===== config.mk =====
export PLATFORM = ihp-sg13g2
export DESIGN_NAME = note_period_meter
export DESIGN_NICKNAME = d
export VERILOG_FILES = /design/src/rtl/note_period_meter_pkg.sv /design/src/rtl/note_period_meter_run_counter.sv /design/src/rtl/note_period_meter.sv
export SDC_FILE = /design/constraint.sdc
export NUM_CORES = 1
export LEC_CHECK = 0
export ABC_AREA = 1
export BUFFER_PORTS_ARGS = -buffer_cell sg13g2_buf_1
export CAP_MARGIN = 40
export CORE_ASPECT_RATIO = 1.1
export CORE_MARGIN = 20
export CORE_UTILIZATION = 30
export DETAILED_ROUTE_END_ITERATION = 12
export SLEW_MARGIN = 20
export SYNTH_ARGS = -nofsm -noshare
export SYNTH_HDL_FRONTEND = slang
export SYNTH_SLANG_ARGS = --single-unit

===== constraint.sdc =====
create_clock -name clk -period 2.3 [get_ports clk]
set_clock_uncertainty 0.05 [all_clocks]
set_input_delay 0.345 -clock clk [delete_from_list [all_inputs] [get_ports clk]]
set_output_delay 0.345 -clock clk [all_outputs]
set_load 0.01 [all_outputs]

===== src/rtl/note_period_meter_pkg.sv =====
// Shared definitions for the note period meter and its note-player counterpart:
// one-hot FSM states, default pipeline offset and timeout, and the run range check.
package note_period_meter_pkg;

  localparam int NOTE_OFFSET  = 1;
  localparam int NOTE_TIMEOUT = 400;
  localparam int RUN_W        = 9;
  localparam int CODE_W       = 8;

  typedef enum logic [3:0] {
    ST_IDLE    = 4'b0001,
    ST_MEASURE = 4'b0010,
    ST_CONFIRM = 4'b0100,
    ST_LOCKED  = 4'b1000
  } state_e;

  // A run maps back to a code only if it exceeds the player overhead and the code fits 8 bits.
  function automatic logic len_in_range(input logic [RUN_W-1:0] len, input int offset);
    int l;
    l = int'(len);
    return (l > offset) && ((l - offset) <= 255);
  endfunction

endpackage


===== src/rtl/note_period_meter_run_counter.sv =====
// Edge detector and saturating run-length counter for the note input.
// len_o is the length of the run that an edge on this cycle terminates.
module note_run_counter
  import note_period_meter_pkg::*;
#(
  parameter int TIMEOUT = NOTE_TIMEOUT
) (
  input  logic             clk,
  input  logic             rst,
  input  logic             note_i,
  output logic             edge_o,
  output logic [RUN_W-1:0] len_o,
  output logic             timeout_o
);

  localparam logic [RUN_W-1:0] RUN_MAX  = RUN_W'(TIMEOUT);
  localparam logic [RUN_W-1:0] RUN_LAST = RUN_W'(TIMEOUT - 1);

  logic             note_prev_q;
  logic             first_q;
  logic [RUN_W-1:0] run_q;
  logic [RUN_W-1:0] run_d;

  // The first post-reset cycle only primes note_prev_q, so no edge can be reported then.
  assign edge_o    = !first_q && (note_i != note_prev_q);
  assign len_o     = run_q;
  // Fires once, on the cycle the counter would reach TIMEOUT; a coincident edge wins.
  assign timeout_o = !edge_o && (run_q == RUN_LAST);

  always_comb begin
    run_d = run_q;
    if (edge_o) begin
      run_d = RUN_W'(1);
    end else if (run_q != RUN_MAX) begin
      run_d = run_q + RUN_W'(1);
    end
  end

  always_ff @(posedge clk) begin
    if (rst) begin
      first_q     <= 1'b1;
      note_prev_q <= 1'b0;
      run_q       <= RUN_W'(1);
    end else begin
      first_q     <= 1'b0;
      note_prev_q <= note_i;
      run_q       <= run_d;
    end
  end

endmodule


===== src/rtl/note_period_meter.sv =====
// Recovers the note-player period code from a square wave: locks once two consecutive
// half-periods agree, and flags silence when no edge arrives within TIMEOUT cycles.
module note_period_meter
  import note_period_meter_pkg::*;
#(
  parameter int OFFSET  = NOTE_OFFSET,
  parameter int TIMEOUT = NOTE_TIMEOUT
) (
  input  logic              clk,
  input  logic              rst,
  input  logic              note,
  output logic [CODE_W-1:0] period,
  output logic              valid,
  output logic              silent,
  output logic [3:0]        state
);

  localparam logic [RUN_W-1:0] OFF_L = RUN_W'(OFFSET);

  logic             note_edge;
  logic [RUN_W-1:0] run_len;
  logic             timeout;

  note_run_counter #(
    .TIMEOUT (TIMEOUT)
  ) u_run (
    .clk       (clk),
    .rst       (rst),
    .note_i    (note),
    .edge_o    (note_edge),
    .len_o     (run_len),
    .timeout_o (timeout)
  );

  state_e            state_q, state_d;
  logic [RUN_W-1:0]  ref_len_q, ref_len_d;
  logic [CODE_W-1:0] period_q, period_d;
  logic              valid_q, valid_d;
  logic              silent_q, silent_d;

  logic              len_ok;
  logic              len_match;
  logic [CODE_W-1:0] code;

  assign len_ok    = len_in_range(run_len, OFFSET);
  assign len_match = (run_len == ref_len_q);
  assign code      = CODE_W'(run_len - OFF_L);

  always_comb begin
    state_d   = state_q;
    ref_len_d = ref_len_q;
    period_d  = period_q;
    valid_d   = valid_q;
    silent_d  = silent_q;
    if (note_edge) begin
      silent_d = 1'b0;
      case (state_q)
        ST_IDLE: begin
          state_d = ST_MEASURE;
        end
        ST_MEASURE: begin
          if (len_ok) begin
            ref_len_d = run_len;
            state_d   = ST_CONFIRM;
          end
        end
        ST_CONFIRM: begin
          if (len_ok && len_match) begin
            state_d  = ST_LOCKED;
            period_d = code;
            valid_d  = 1'b1;
          end else begin
            ref_len_d = run_len;
            state_d   = len_ok ? ST_CONFIRM : ST_MEASURE;
          end
        end
        ST_LOCKED: begin
          // The reference was range-checked on entry, so a match is always in range.
          if (!len_match) begin
            valid_d   = 1'b0;
            ref_len_d = run_len;
            state_d   = len_ok ? ST_CONFIRM : ST_MEASURE;
          end
        end
        default: begin
          state_d = ST_IDLE;
          valid_d = 1'b0;
        end
      endcase
    end else if (timeout) begin
      state_d  = ST_IDLE;
      valid_d  = 1'b0;
      silent_d = 1'b1;
    end
  end

  always_ff @(posedge clk) begin
    if (rst) begin
      state_q   <= ST_IDLE;
      ref_len_q <= '0;
      period_q  <= '0;
      valid_q   <= 1'b0;
      silent_q  <= 1'b1;
    end else begin
      state_q   <= state_d;
      ref_len_q <= ref_len_d;
      period_q  <= period_d;
      valid_q   <= valid_d;
      silent_q  <= silent_d;
    end
  end

  assign period = period_q;
  assign valid  = valid_q;
  assign silent = silent_q;
  assign state  = state_q;

endmodule


### After elaboration in Yosys (flattened, before gate mapping)

Index checks and enable logic that the tools add are counted.

| storage, ports and cells | value |
|---|---|
| bits in registers | 34 |
| bits in latches | 0 |
| RAM bits | 0 |
| memory bits (read-only) | 0 |
| bits of input ports | 3 |
| output and inout bits | 14 |
| logic and storage cells | 61 |
| memories kept | 0 |

| operators by class | value |
|---|---|
| add/sub/neg operators | 3 |
| multipliers | 0 |
| divide/modulo/power cells | 0 |
| $lt $le $gt $ge | 2 |
| equal/unequal tests | 15 |
| shift-type cells | 0 |
| muxes and demuxes | 19 |
| bitwise gates (word level) | 0 |
| reduce and logical (&&, ||, !) cells | 14 |

Operators with widths:

| operator | number |
|---|---|
| $mux 9 | 3 |
| $pmux 9 s3 | 1 |
| $mux 4 | 5 |
| $pmux 4 s4 | 1 |
| $le 10x9->1 const B | 1 |
| $sub 9x1->10 const B | 1 |
| $add 9x1->9 const B | 1 |
| $eq 9x9->1 | 1 |
| $eq 9x9->1 const B | 1 |
| $gt 9x1->1 const B | 1 |
| $ne 3x3->1 const B | 3 |
| $ne 9x9->1 const B | 1 |
| $ne 2x2->1 const B | 4 |
| $sub 8x1->8 const B | 1 |
| $mux 1 | 7 |
| $reduce_and 3->1 | 2 |
| $reduce_and 5->1 | 1 |
| $eq 4x1->1 const B | 1 |
| $eq 4x2->1 const B | 1 |
| $eq 4x3->1 const B | 1 |
| $eq 4x4->1 const B | 1 |
| $logic_and 1x1->1 | 4 |
| $reduce_and 4->1 | 1 |
| $reduce_or 2->1 | 2 |
| other kinds (6) | 7 |

### Logic depth before layout (Yosys ltp)

Gate-level depths: netlist (run 1).

| logic depth | value |
|---|---|
| word-level depth | 7 |
| gate-level depth with buffers | 12 |
| depth with buffers taken out | 12 |

### Cells and area by module

A second synthesis (run 1) with hierarchy kept.

| unflattened totals | value |
|---|---|
| cell total of the unflattened synthesis | 250 |
| area total of the unflattened synthesis | 3,532.6 µm² |

By module, submodules not included:

| module | instances | cells an instance | area each (µm²) |
|---|---|---|---|
| note_period_meter | 1 | 192 | 2,592.8 |
| note_run_counter | 1 | 58 | 939.9 |

### Least setup slack after synthesis (run 1)

OpenSTA, ideal clock, no wires.

| timing path | value |
|---|---|
| path kind | input -> register |
| start point | input note |
| end point | register ref_len_q[2] |
| arrival | 1,153 ps |
| required time | 2,129 ps |
| setup slack | 976 ps |
| stages on the path | 10 |
| path buffers | 1 |
| cell sequence | nand2_1 -> inv_1 -> nor3_2 -> inv_2 -> a21oi_2 -> nor2b_2 -> buf_8 -> nand2_2 -> nand2b_1 -> nor2b_1 |

| on the way | value |
|---|---|
| word-level cells in the longest chain between the ends | 3 |

RTL lines:

| what | RTL line | RTL |
|---|---|---|
| from (decl) | note_period_meter.sv:11 | `input logic note,` |
| $ne 1x1->1 | note_period_meter_run_counter.sv:25 | `assign edge_o = !first_q && (note_i != note_prev_q);` |
| $logic_and 1x1->1 | note_period_meter_run_counter.sv:25 |  |
| $reduce_and 5->1 (no line) | -- |  |
| to (signal assigned) | note_period_meter.sv:106 | `ref_len_q <= ref_len_d;` |
| to (decl) | note_period_meter.sv:36 | `logic [RUN_W-1:0] ref_len_q, ref_len_d;` |

Every way passes these cells.
A chain may end at the register's enable or synchronous reset.

### Worst setup path after layout (run 1)

| timing path | value |
|---|---|
| start point | register u_run.run_q[4] (netlist: u_run.len_o[4]) |
| end point | register period_q[4] (netlist: period[4]) |

| on the way | value |
|---|---|
| word-level cells in the longest chain between the ends | 5 |
| elaborated cells on any way between the ends | 8 |
| classes of those cells | add/sub (2); order compare (2); eq/ne (1); reduce/logical (3) |

RTL lines:

| what | RTL line | RTL |
|---|---|---|
| from (decl) | note_period_meter_run_counter.sv:21 | `logic [RUN_W-1:0] run_q;` |
| from (signal assigned) | note_period_meter_run_counter.sv:47 | `run_q <= run_d;` |
| $sub 9x1->10 | note_period_meter_pkg.sv:21 | `return (l > offset) && ((l - offset) <= 255);` |
| $le 10x9->1 | note_period_meter_pkg.sv:21 |  |
| $logic_and 1x1->1 | note_period_meter_pkg.sv:21 |  |
| $logic_and 1x1->1 | note_period_meter.sv:68 | `if (len_ok && len_match) begin` |
| $reduce_and 3->1 (no line) | -- |  |
| to (signal assigned) | note_period_meter.sv:107 | `period_q <= period_d;` |
| to (decl) | note_period_meter.sv:37 | `logic [CODE_W-1:0] period_q, period_d;` |

Several ways; a longest one is shown, not always the timed one.

==> results of run 1 <==
[worst reg2reg max path: cells and delay by family, from the launching register on]
family	cells	stage delay [ns]
and+or+nand+nor	6	0.53
DFF	1	0.26
xor gates and xnor gates	1	0.12
AOI/OAI and AO/OA	1	0.06
buffers and inverters	4	0.41
[report_power, final]
group | internal (mW) | switching (mW) | total, mW
logic | 0.0209 | 0.0442 | 0.0652
clock network | 0.151 | 0.149 | 0.300
registers | 0.805 | 0.00741 | 0.812
[state kept, by name (all words and copies together) (netlist names)]
name	count
ref_len_q	9
u_run.len_o	9
u_run.first_q	1
period	8
silent	1
u_run.note_prev_q	1
valid	1
state	4
[cell usage in the layout (no fill, tap or decap), types with 3 or more instances in the layout]
| cell | count |
|---|---|
| dfrbpq_1 | 34 |
| nand3_1 | 19 |
| nand2_2 | 4 |
| nand2_1 | 49 |
| buf_1 | 24 |
| nor2_1 | 24 |
| nand4_1 | 3 |
| nand2b_1 | 10 |
| tiehi | 34 |
| o21ai_1 | 5 |
| buf_4 | 9 |
| a21oi_1 | 18 |
| nor3_1 | 9 |
| xnor2_1 | 9 |
| inv_1 | 29 |
| nor2b_1 | 10 |
[stage by stage]
step	area (sq um)	total power, mW	std cells
after detailed placement	3840	0.886	294
after global routing	4000	1.22	309
final	4000	1.18	309
after global placement	3840	0.885	294
after CTS	4000	1.19	309
after floorplan	3730	0.871	275
[cells by family after synthesis]
family          synth area share (%)
compound gates                  7.07
xor+xnor                        4.16
simple gates                    34.5
other cells                    0.208
flops                           47.7
buf+inv                         6.39
[final cells by class]
class | count | area (sq um) | share of cell area (%)
Inverter | 26 | 154 | 3.86
Timing Repair Buffer | 24 | 174 | 4.36
Multi-Input combinational cell | 176 | 1590 | 39.9
Sequential cell | 34 | 1670 | 41.7
Clock inverter | 6 | 32.7 | 0.817
Clock buffer | 9 | 131 | 3.27
Tie cell | 34 | 247 | 6.17
[worst min-delay path by stage]
stage / endpoint / cells past startpoint / slack [ns]
floorplan: u_run.len_o[2] / 2 / 0.25
global placement: valid / 2 / 0.24
detailed placement: valid / 2 / 0.24
CTS: u_run.note_prev_q / 2 / 0.23
global route: u_run.note_prev_q / 2 / 0.23
finish: u_run.note_prev_q / 2 / 0.24
[routing by layer]
layer	vias up	global-route usage [%]
Metal1	908	-
Metal2	716	9.29
Metal3	28	6.66
Metal4	0	0
Metal5	-	0
==> results.json, run 1 <==
{
  "cp_num_buf_inv": 4,
  "cp.required_ns": 2.35,
  "place_congestion": 0.456,
  "crit_slowest_cell": "dfrbpq_1",
  "yosysSeqAreaShare_pct": 47.7,
  "crit_start": "u_run.len_o[4]",
  "cts.root.buffer_cell": "buf_4",
  "antenna_cells": 0,
  "maxSlewViolCount": 0,
  "cts_buffer_depth": 2,
  "reg2reg_slack_ns": 0.74,
  "cts_tree": "done",
  "post_cts.repair.setup_buffers": 0,
  "crit_cells": 12,
  "via_per_inst": 5.35,
  "grt-ovfl-total": 0,
  "dp_hpwl_mm": 4.65,
  "synth.area.top_cells": "dfrbpq_1 48%, nand2_1 10%, nor2_1 5.0%, nand3_1 4.9%, a21oi_1 4.7%",
  "metal4_length_um": 152,
  "wl_mm": 5.84,
  "path_max_fanout": 8,
  "grtUsageTotal_pct": 3.93,
  "synth_seq_cells": 34,
  "die_w_um": 143,
  "setup_viol": 0,
  "vias": 1652,
  "cts_hold_buf": 0,
  "ys.warnings.count": 1,
  "power_leakage_nw": 460,
  "core_sq_mm": 0.0112,
  "post-route-util_pct": 35.7,
  "maxCapViolCount": 0,
  "top_level_ports": 17,
  "max-vdd-ir-drop_v": 0.00271,
  "drc_errors": 0,
  "synthCells": 242,
  "ys_types": 30,
  "power_density_mw_per_mm2": 295,
  "synth_area_per_cell_sq_um": 14.4,
  "r2r-start": "u_run.len_o[4]",
  "initial_core_util_pct": 31.1,
  "dr.pass1.iters": 4,
  "synth.cell_area_sq_mm": 0.00349,
  "grt_pass1_wl_mm": 9.58,
  "cts.sinks": 34,
  "setup-tns-final_ns": 0,
  "grt_pass1_vias": 1670,
  "synth_ff_type": "dfrbpq_1",
  "drt-initial-drc-count": 69,
  "nets": 308,
  "fillerInstances": 745,
  "rows": 29,
  "hold_viol_final": 0,
  "wl_metal2_mm": 3.04,
  "drive_gt1_share_pct": 8.09,
  "fin_hold_ws_ns": 0.242,
  "area_growth_pct": 14.6,
  "numPortBuffers": 16,
  "grt_max_degree": 9,
  "synth_top_area_share_pct": 47.7,
  "ant_nets": 0,
  "reg2reg_depth": 12,
  "cpMostUsedCell": "nand2_1",
  "criticalPathCategory": "flop to flop",
  "fmaxAchievable_mhz": 642,
  "startpoint_type": "flop",
  "ctsResizeCount": 0,
  "hp-class": "input pin to flop",
  "slew_headroom_pct": 85.8,
  "clkTransAtPathRegs_ns": 0.04,
  "synth_common_cells": "49 x nand2_1, 34 x dfrbpq_1, 24 x nor2_1",
  "hp-start": "note",
  "worstPathCellList": "xnor2_1 > nand3_1 > nor2_1 > nand2_1 > inv_1 > nand2_1 > nor2b_2 > buf_1 > inv_4 > buf_1 > nand2_1 > a21oi_1",
  "dr_wl_metal3_mm": 2.66,
  "drv_fanout": 0,
  "endpoint": "period[4]",
  "cp_slowest_stage_delay_ns": 0.26,
  "cts_buffers": 9,
  "setup_ws_ns": 0.743,
  "min_period_ns": 1.56,
  "die_height_um": 153,
  "antenna_found_initial": 0,
  "num_tap_cells": 0,
  "cpLargestDelayFamily": "simple AND/OR/NAND/NOR gates",
  "rsz0062_at_grt": "false",
  "period_share_pct": 67.7,
  "max_slew.worst_pin.slew_ns": 0.356,
  "drt-wirelength-per-cell_um": 18.9,
  "dp_slack_ns": 0.660,
  "yosysMostFrequentCell": "nand2_1",
  "ctsHtreeMaxLevel": 3,
  "reg2reg_to": "period[4]",
  "endpoint_kind": "flop",
  "top_layer_used": "Metal4",
  "cp.arrival_ns": 1.61,
  "fp.dieArea_sq_mm": 0.0219,
  "status": "finished, final reports clean",
  "synth_top_area_cell": "dfrbpq_1",
  "clock_latency_ns": 0.23
}
Power figures use the tool's default switching activity.
==> run 2, diff against run 1 <==
==> constraint.sdc (replaced) <==
create_clock -name clk -period 1.6 [get_ports clk]
set_clock_uncertainty 0.05 [all_clocks]
set_input_delay 0.24 -clock clk [delete_from_list [all_inputs] [get_ports clk]]
set_output_delay 0.24 -clock clk [all_outputs]
set_load 0.01 [all_outputs]
==> run 2 against run 1 <==
  * First-iteration DRC count grew 42%
  * Non-clock buffer count is 4 higher
  * Sequential power up 44%
  * Power increased by 43%
  * Clock power rose by 42%
  * Die area stayed put
  * Sequential share of layout area is 0.41 points lower
  * Flip-flop and latch count did not move
  * Count of clock-buffer cells in the layout unchanged
  * Maximum frequency is 6.1% higher
  * Routed wire length grew 3.5%
  * Register-to-register slack worse by 0.61 ns
  * Highest routed layer unchanged
==> results.json, run 2 (synthesized netlist as in run 1, its figures left out) <==
{
  "max-vdd-ir-drop_v": 0.00422,
  "fp.dieArea_sq_mm": 0.0219,
  "antenna_cells": 0,
  "setup_viol": 0,
  "layout_common_cells": "49 x nand2_1, 34 x dfrbpq_1, 34 x tiehi",
  "drv_fanout": 0,
  "numPortBuffers": 16,
  "ctsHtreeMaxLevel": 3,
  "cp.required_ns": 1.65,
  "drive_gt1_share_pct": 8.31,
  "setup_ws_ns": 0.133,
  "regArea_sq_mm": 0.00167,
  "slew_headroom_pct": 90.1,
  "layout_commonest_cell": "nand2_1",
  "post_cts.repair.setup_buffers": 0,
  "hp-class": "input pin to flop",
  "grt_pass1_vias": 1704,
  "die_height_um": 153,
  "die_w_um": 143,
  "dp_slack_ns": 0.160,
  "fillerInstances": 767,
  "num_tap_cells": 0,
  "grt_pass1_wl_mm": 9.86,
  "post-route-util_pct": 36.0,
  "cts_buffer_depth": 2,
  "initial_core_util_pct": 31.1,
  "grt_max_degree": 9,
  "fmaxAchievable_mhz": 682,
  "cp.arrival_ns": 1.52,
  "cts_buffers": 9,
  "top_level_ports": 17,
  "place_congestion": 0.456,
  "area_growth_pct": 15.7,
  "ant_nets": 0,
  "max_slew.worst_pin.slew_ns": 0.248,
  "power_leakage_nw": 452,
  "status": "finished, final reports clean",
  "criticalPathCategory": "flop to flop",
  "via_per_inst": 5.27,
  "power_mw": 1.69,
  "drt-wirelength-per-cell_um": 19.3,
  "cts_tree": "done",
  "setup-tns-final_ns": 0,
  "worstPathCellList": "nand2_1 > nor2_1 > nand2_1 > nor2_1 > inv_1 > nor3_1 > nand2_1 > xnor2_1 > nor2_1",
  "startpoint_type": "flop",
  "metal4_length_um": 187,
  "endpoint_kind": "flop",
  "reg2reg_depth": 9,
  "crit_slowest_cell": "dfrbpq_1",
  "grt-ovfl-total": 0,
  "wl_metal2_mm": 3.12,
  "drc_errors": 0,
  "core_sq_mm": 0.0112,
  "rsz0062_at_grt": "false",
  "cts.root.buffer_cell": "buf_4",
  "hold_depth": 2,
  "dr.pass1.iters": 4,
  "grtUsageTotal_pct": 4.10,
  "cp_slowest_stage_delay_ns": 0.24,
  "hold_viol_final": 0,
  "path_max_fanout": 7,
  "nets": 312,
  "vias": 1651,
  "clock_latency_ns": 0.22,
  "dp_hpwl_mm": 4.78,
  "wl_mm": 6.05,
  "multi_input_area_sq_mm": 0.00161,
  "maxSlewViolCount": 0,
  "rows": 29,
  "antenna_found_initial": 0,
  "cts.sinks": 34,
  "maxCapViolCount": 0,
  "dr_wl_metal3_mm": 2.74,
  "power_density_mw_per_mm2": 418,
  "period_share_pct": 91.7,
  "min_period_ns": 1.47,
  "clkTransAtPathRegs_ns": 0.04,
  "drt-initial-drc-count": 98
}
==> run 2: worst paths after layout <==
path | start | endpoint | slack (ns)
max | u_run.len_o[0] | u_run.len_o[8] | 0.13
min | note | u_run.note_prev_q | 0.14
max reg2reg | u_run.len_o[0] | u_run.len_o[8] | 0.13
min reg2reg | period[7] | period[7] | 0.25
==> run 2: stage by stage <==
step	instance area (sq um)	hold slack, ns	std cells
floorplan	3730	0.222	275
global placement	3860	0.237	298
detailed placement	3860	0.244	298
CTS	4030	0.132	313
global route	4040	0.111	313
finish	4040	0.145	313
==> run 2: where the power goes <==
group	switching [mW]	internal, mW	total (mW)
logic	0.0651	0.0313	0.0964
registers	0.00998	1.16	1.17
clock network	0.208	0.217	0.425
==> run 2: area by class of cell <==
class / instances / area share, %
Clock buffer: 9 / 3.23
Clock inverter: 6 / 0.809
Inverter: 26 / 3.82
Multi-Input combinational cell: 176 / 39.8
Sequential cell: 34 / 41.2
Tie cell: 34 / 6.11
Timing Repair Buffer: 28 / 5.03
==> run 2: timing repair <==
action / 4_1_cts / 5_1_grt
gates resized for setup: 0 / 1
endpoints found under the hold margin: 0 / 0
hold buffers: 0 / 0
setup endpoints to repair: 0 / 2
==> run 2: routing by layer <==
layer / part of all wire [%] / GRT usage, %
Metal5: 0 / 0
Metal2: 52 / 9.81
Metal4: 3.1 / 0
Metal3: 45 / 6.87
==> run 2: worst max-delay path, delay by kind of cell (launching register included) <==
kind          cells  cell delay, ns
flops             1            0.24
xor+xnor          1            0.12
buf+inv           1            0.07
simple gates      7            0.86
==> run 3, diff against run 2 <==
--- a/config.mk
+++ b/config.mk
@@ -6,11 +6,11 @@
 export NUM_CORES = 1
 export LEC_CHECK = 0
 export ABC_AREA = 1
-export BUFFER_PORTS_ARGS = -buffer_cell sg13g2_buf_1
+export BUFFER_PORTS_ARGS = -buffer_cell sg13g2_buf_2
 export CAP_MARGIN = 40
 export CORE_ASPECT_RATIO = 1.1
 export CORE_MARGIN = 20
-export CORE_UTILIZATION = 30
+export CORE_UTILIZATION = 45
 export DETAILED_ROUTE_END_ITERATION = 12
 export SLEW_MARGIN = 20
 export SYNTH_ARGS = -nofsm -noshare
==> run 3 against run 2 <==
  * Routed wire length shrank 6.0%
  * Flip-flop and latch count is the same
  * Die area is 25% lower
  * Power increased by 0.18%
  * Global-route usage is 1.1 points higher
  * First-iteration DRC count shrank 34%
  * Combinational power increased by 3.2%
  * Sequential share of layout area fell by 0.26 points
  * Worst hold slack got worse by 0.039 ns
  * Largest cell class unchanged
  * Highest routed layer unchanged
==> results.json, run 3 (synthesized netlist as in run 1, its figures left out) <==
{
  "status": "finished, final reports clean",
  "die_height_um": 132,
  "intPower_mw": 1.41,
  "power_switching_mw": 0.284,
  "cts_buffers": 9,
  "crit_start": "u_run.len_o[3]",
  "layout_common_cells": "49 x nand2_1, 34 x dfrbpq_1, 34 x tiehi",
  "place_congestion": 0.472,
  "ant_nets": 0,
  "power_leakage_nw": 212,
  "core_sq_mm": 0.00726,
  "setup_viol": 0,
  "setup-tns-final_ns": 0,
  "post_cts.repair.setup_buffers": 0,
  "combPwrFrac_pct": 5.9,
  "p_sw_share_pct": 16.8,
  "power_density_mw_per_mm2": 416,
  "grt_max_degree": 9,
  "cts_hold_buf": 0,
  "drive_gt1_share_pct": 13.1,
  "endpoint_kind": "flop",
  "die_w_um": 124,
  "drt-wirelength-per-cell_um": 18.1,
  "ctsResizeCount": 0,
  "rows": 23,
  "wl_mm": 5.69,
  "numPlacedInstances": 299,
  "nets": 313,
  "instances_no_fill": 314,
  "clkPwrFrac_pct": 25.1,
  "grt-ovfl-total": 0,
  "maxSlewViolCount": 0,
  "path_max_fanout": 8,
  "wl_metal2_mm": 3.03,
  "ctsHtreeMaxLevel": 3,
  "power_mw": 1.69,
  "rsz0062_at_grt": "false",
  "hp-class": "input pin to flop",
  "r2r-start": "u_run.len_o[3]",
  "dp_hpwl_mm": 4.51,
  "top_level_ports": 17,
  "slew_headroom_pct": 92.1,
  "reg2reg_slack_ns": 0.20,
  "cts_tree": "done",
  "min_period_ns": 1.40,
  "grt_pass1_wl_mm": 9.40,
  "cp.required_ns": 1.65,
  "fin_hold_ws_ns": 0.106,
  "drc_errors": 0,
  "startpoint_type": "flop",
  "max-vdd-ir-drop_v": 0.00623,
  "period_share_pct": 87.4,
  "maxCapViolCount": 0,
  "drt-initial-drc-count": 65,
  "drv_fanout": 0,
  "fp.dieArea_sq_mm": 0.0164,
  "cts_buffer_depth": 2,
  "num_tap_cells": 0,
  "antenna_cells": 0,
  "cts.root.buffer_cell": "buf_4",
  "grtUsageTotal_pct": 5.25,
  "cts.sinks": 34,
  "area_growth_pct": 16.4,
  "initial_core_util_pct": 48.1,
  "layout_commonest_cell": "nand2_1",
  "dr_wl_metal3_mm": 2.58,
  "hold_viol_final": 0,
  "antenna_found_initial": 0,
  "criticalPathCategory": "flop to flop",
  "numPortBuffers": 16,
  "metal4_length_um": 79,
  "max_slew.worst_pin.slew_ns": 0.198,
  "clkTransAtPathRegs_ns": 0.04,
  "grt_pass1_vias": 1652,
  "seqPwrFrac_pct": 69.0,
  "fillerInstances": 431,
  "cp.arrival_ns": 1.45,
  "fmaxAchievable_mhz": 715,
  "vias": 1631,
  "hp-start": "rst",
  "clock_latency_ns": 0.23,
  "via_per_inst": 5.19,
  "dr.pass1.iters": 4,
  "post-route-util_pct": 56.0
}
[run 3: path summary, 6_finish.rpt]
kind	cells past startpoint	endpoint
min	2	valid
min reg2reg	2	period[0]
max reg2reg	12	period[4]
max	12	period[4]
[run 3: final cells by class]
cell class                      instances  area, sq um  share of cell area (%)
Clock buffer                            9          131                    3.21
Clock inverter                          6         32.7                   0.804
Inverter                               26          154                    3.79
Multi-Input combinational cell        176         1590                    39.2
Sequential cell                        34         1670                    41.0
Tie cell                               34          247                    6.07
Timing Repair Buffer                   29          240                    5.89
[run 3: through the flow]
stage / worst slack (ns) / cell area (sq um)
final: 0.202 / 4060
after floorplan: 0.381 / 3730
after detailed placement: 0.206 / 3900
after CTS: 0.186 / 4060
after global placement: 0.222 / 3900
after global routing: 0.0449 / 4060
[run 3: routing by layer]
layer	global-route usage (%)	vias up	share of wire [%]
Metal1	-	912	-
Metal2	13.4	699	53
Metal3	8.24	20	45
Metal4	0	0	1.4
Metal5	0	-	0
[run 3: worst max-delay path, cell delays in order (launching register included)]
cell,delay (ns)
dfrbpq_1,0.21
inv_1,0.09
nand2_1,0.10
nor2_2,0.08
nand2_1,0.05
nand2_1,0.05
nand2_2,0.08
inv_1,0.06
nand2_1,0.08
nor2b_2,0.09
buf_1,0.16
nand2_1,0.07
a21oi_1,0.09
[run 3: power by group through the flow]
stage / Sequential, mW / Combinational (mW) / Clock (mW)
2_1_floorplan: 1.18 / 0.0730 / 0
5_1_grt: 1.17 / 0.112 / 0.480
3_5_place_dp: 1.18 / 0.0981 / 0
4_1_cts: 1.17 / 0.0982 / 0.437
6_report: 1.17 / 0.0995 / 0.425
3_3_place_gp: 1.18 / 0.0984 / 0
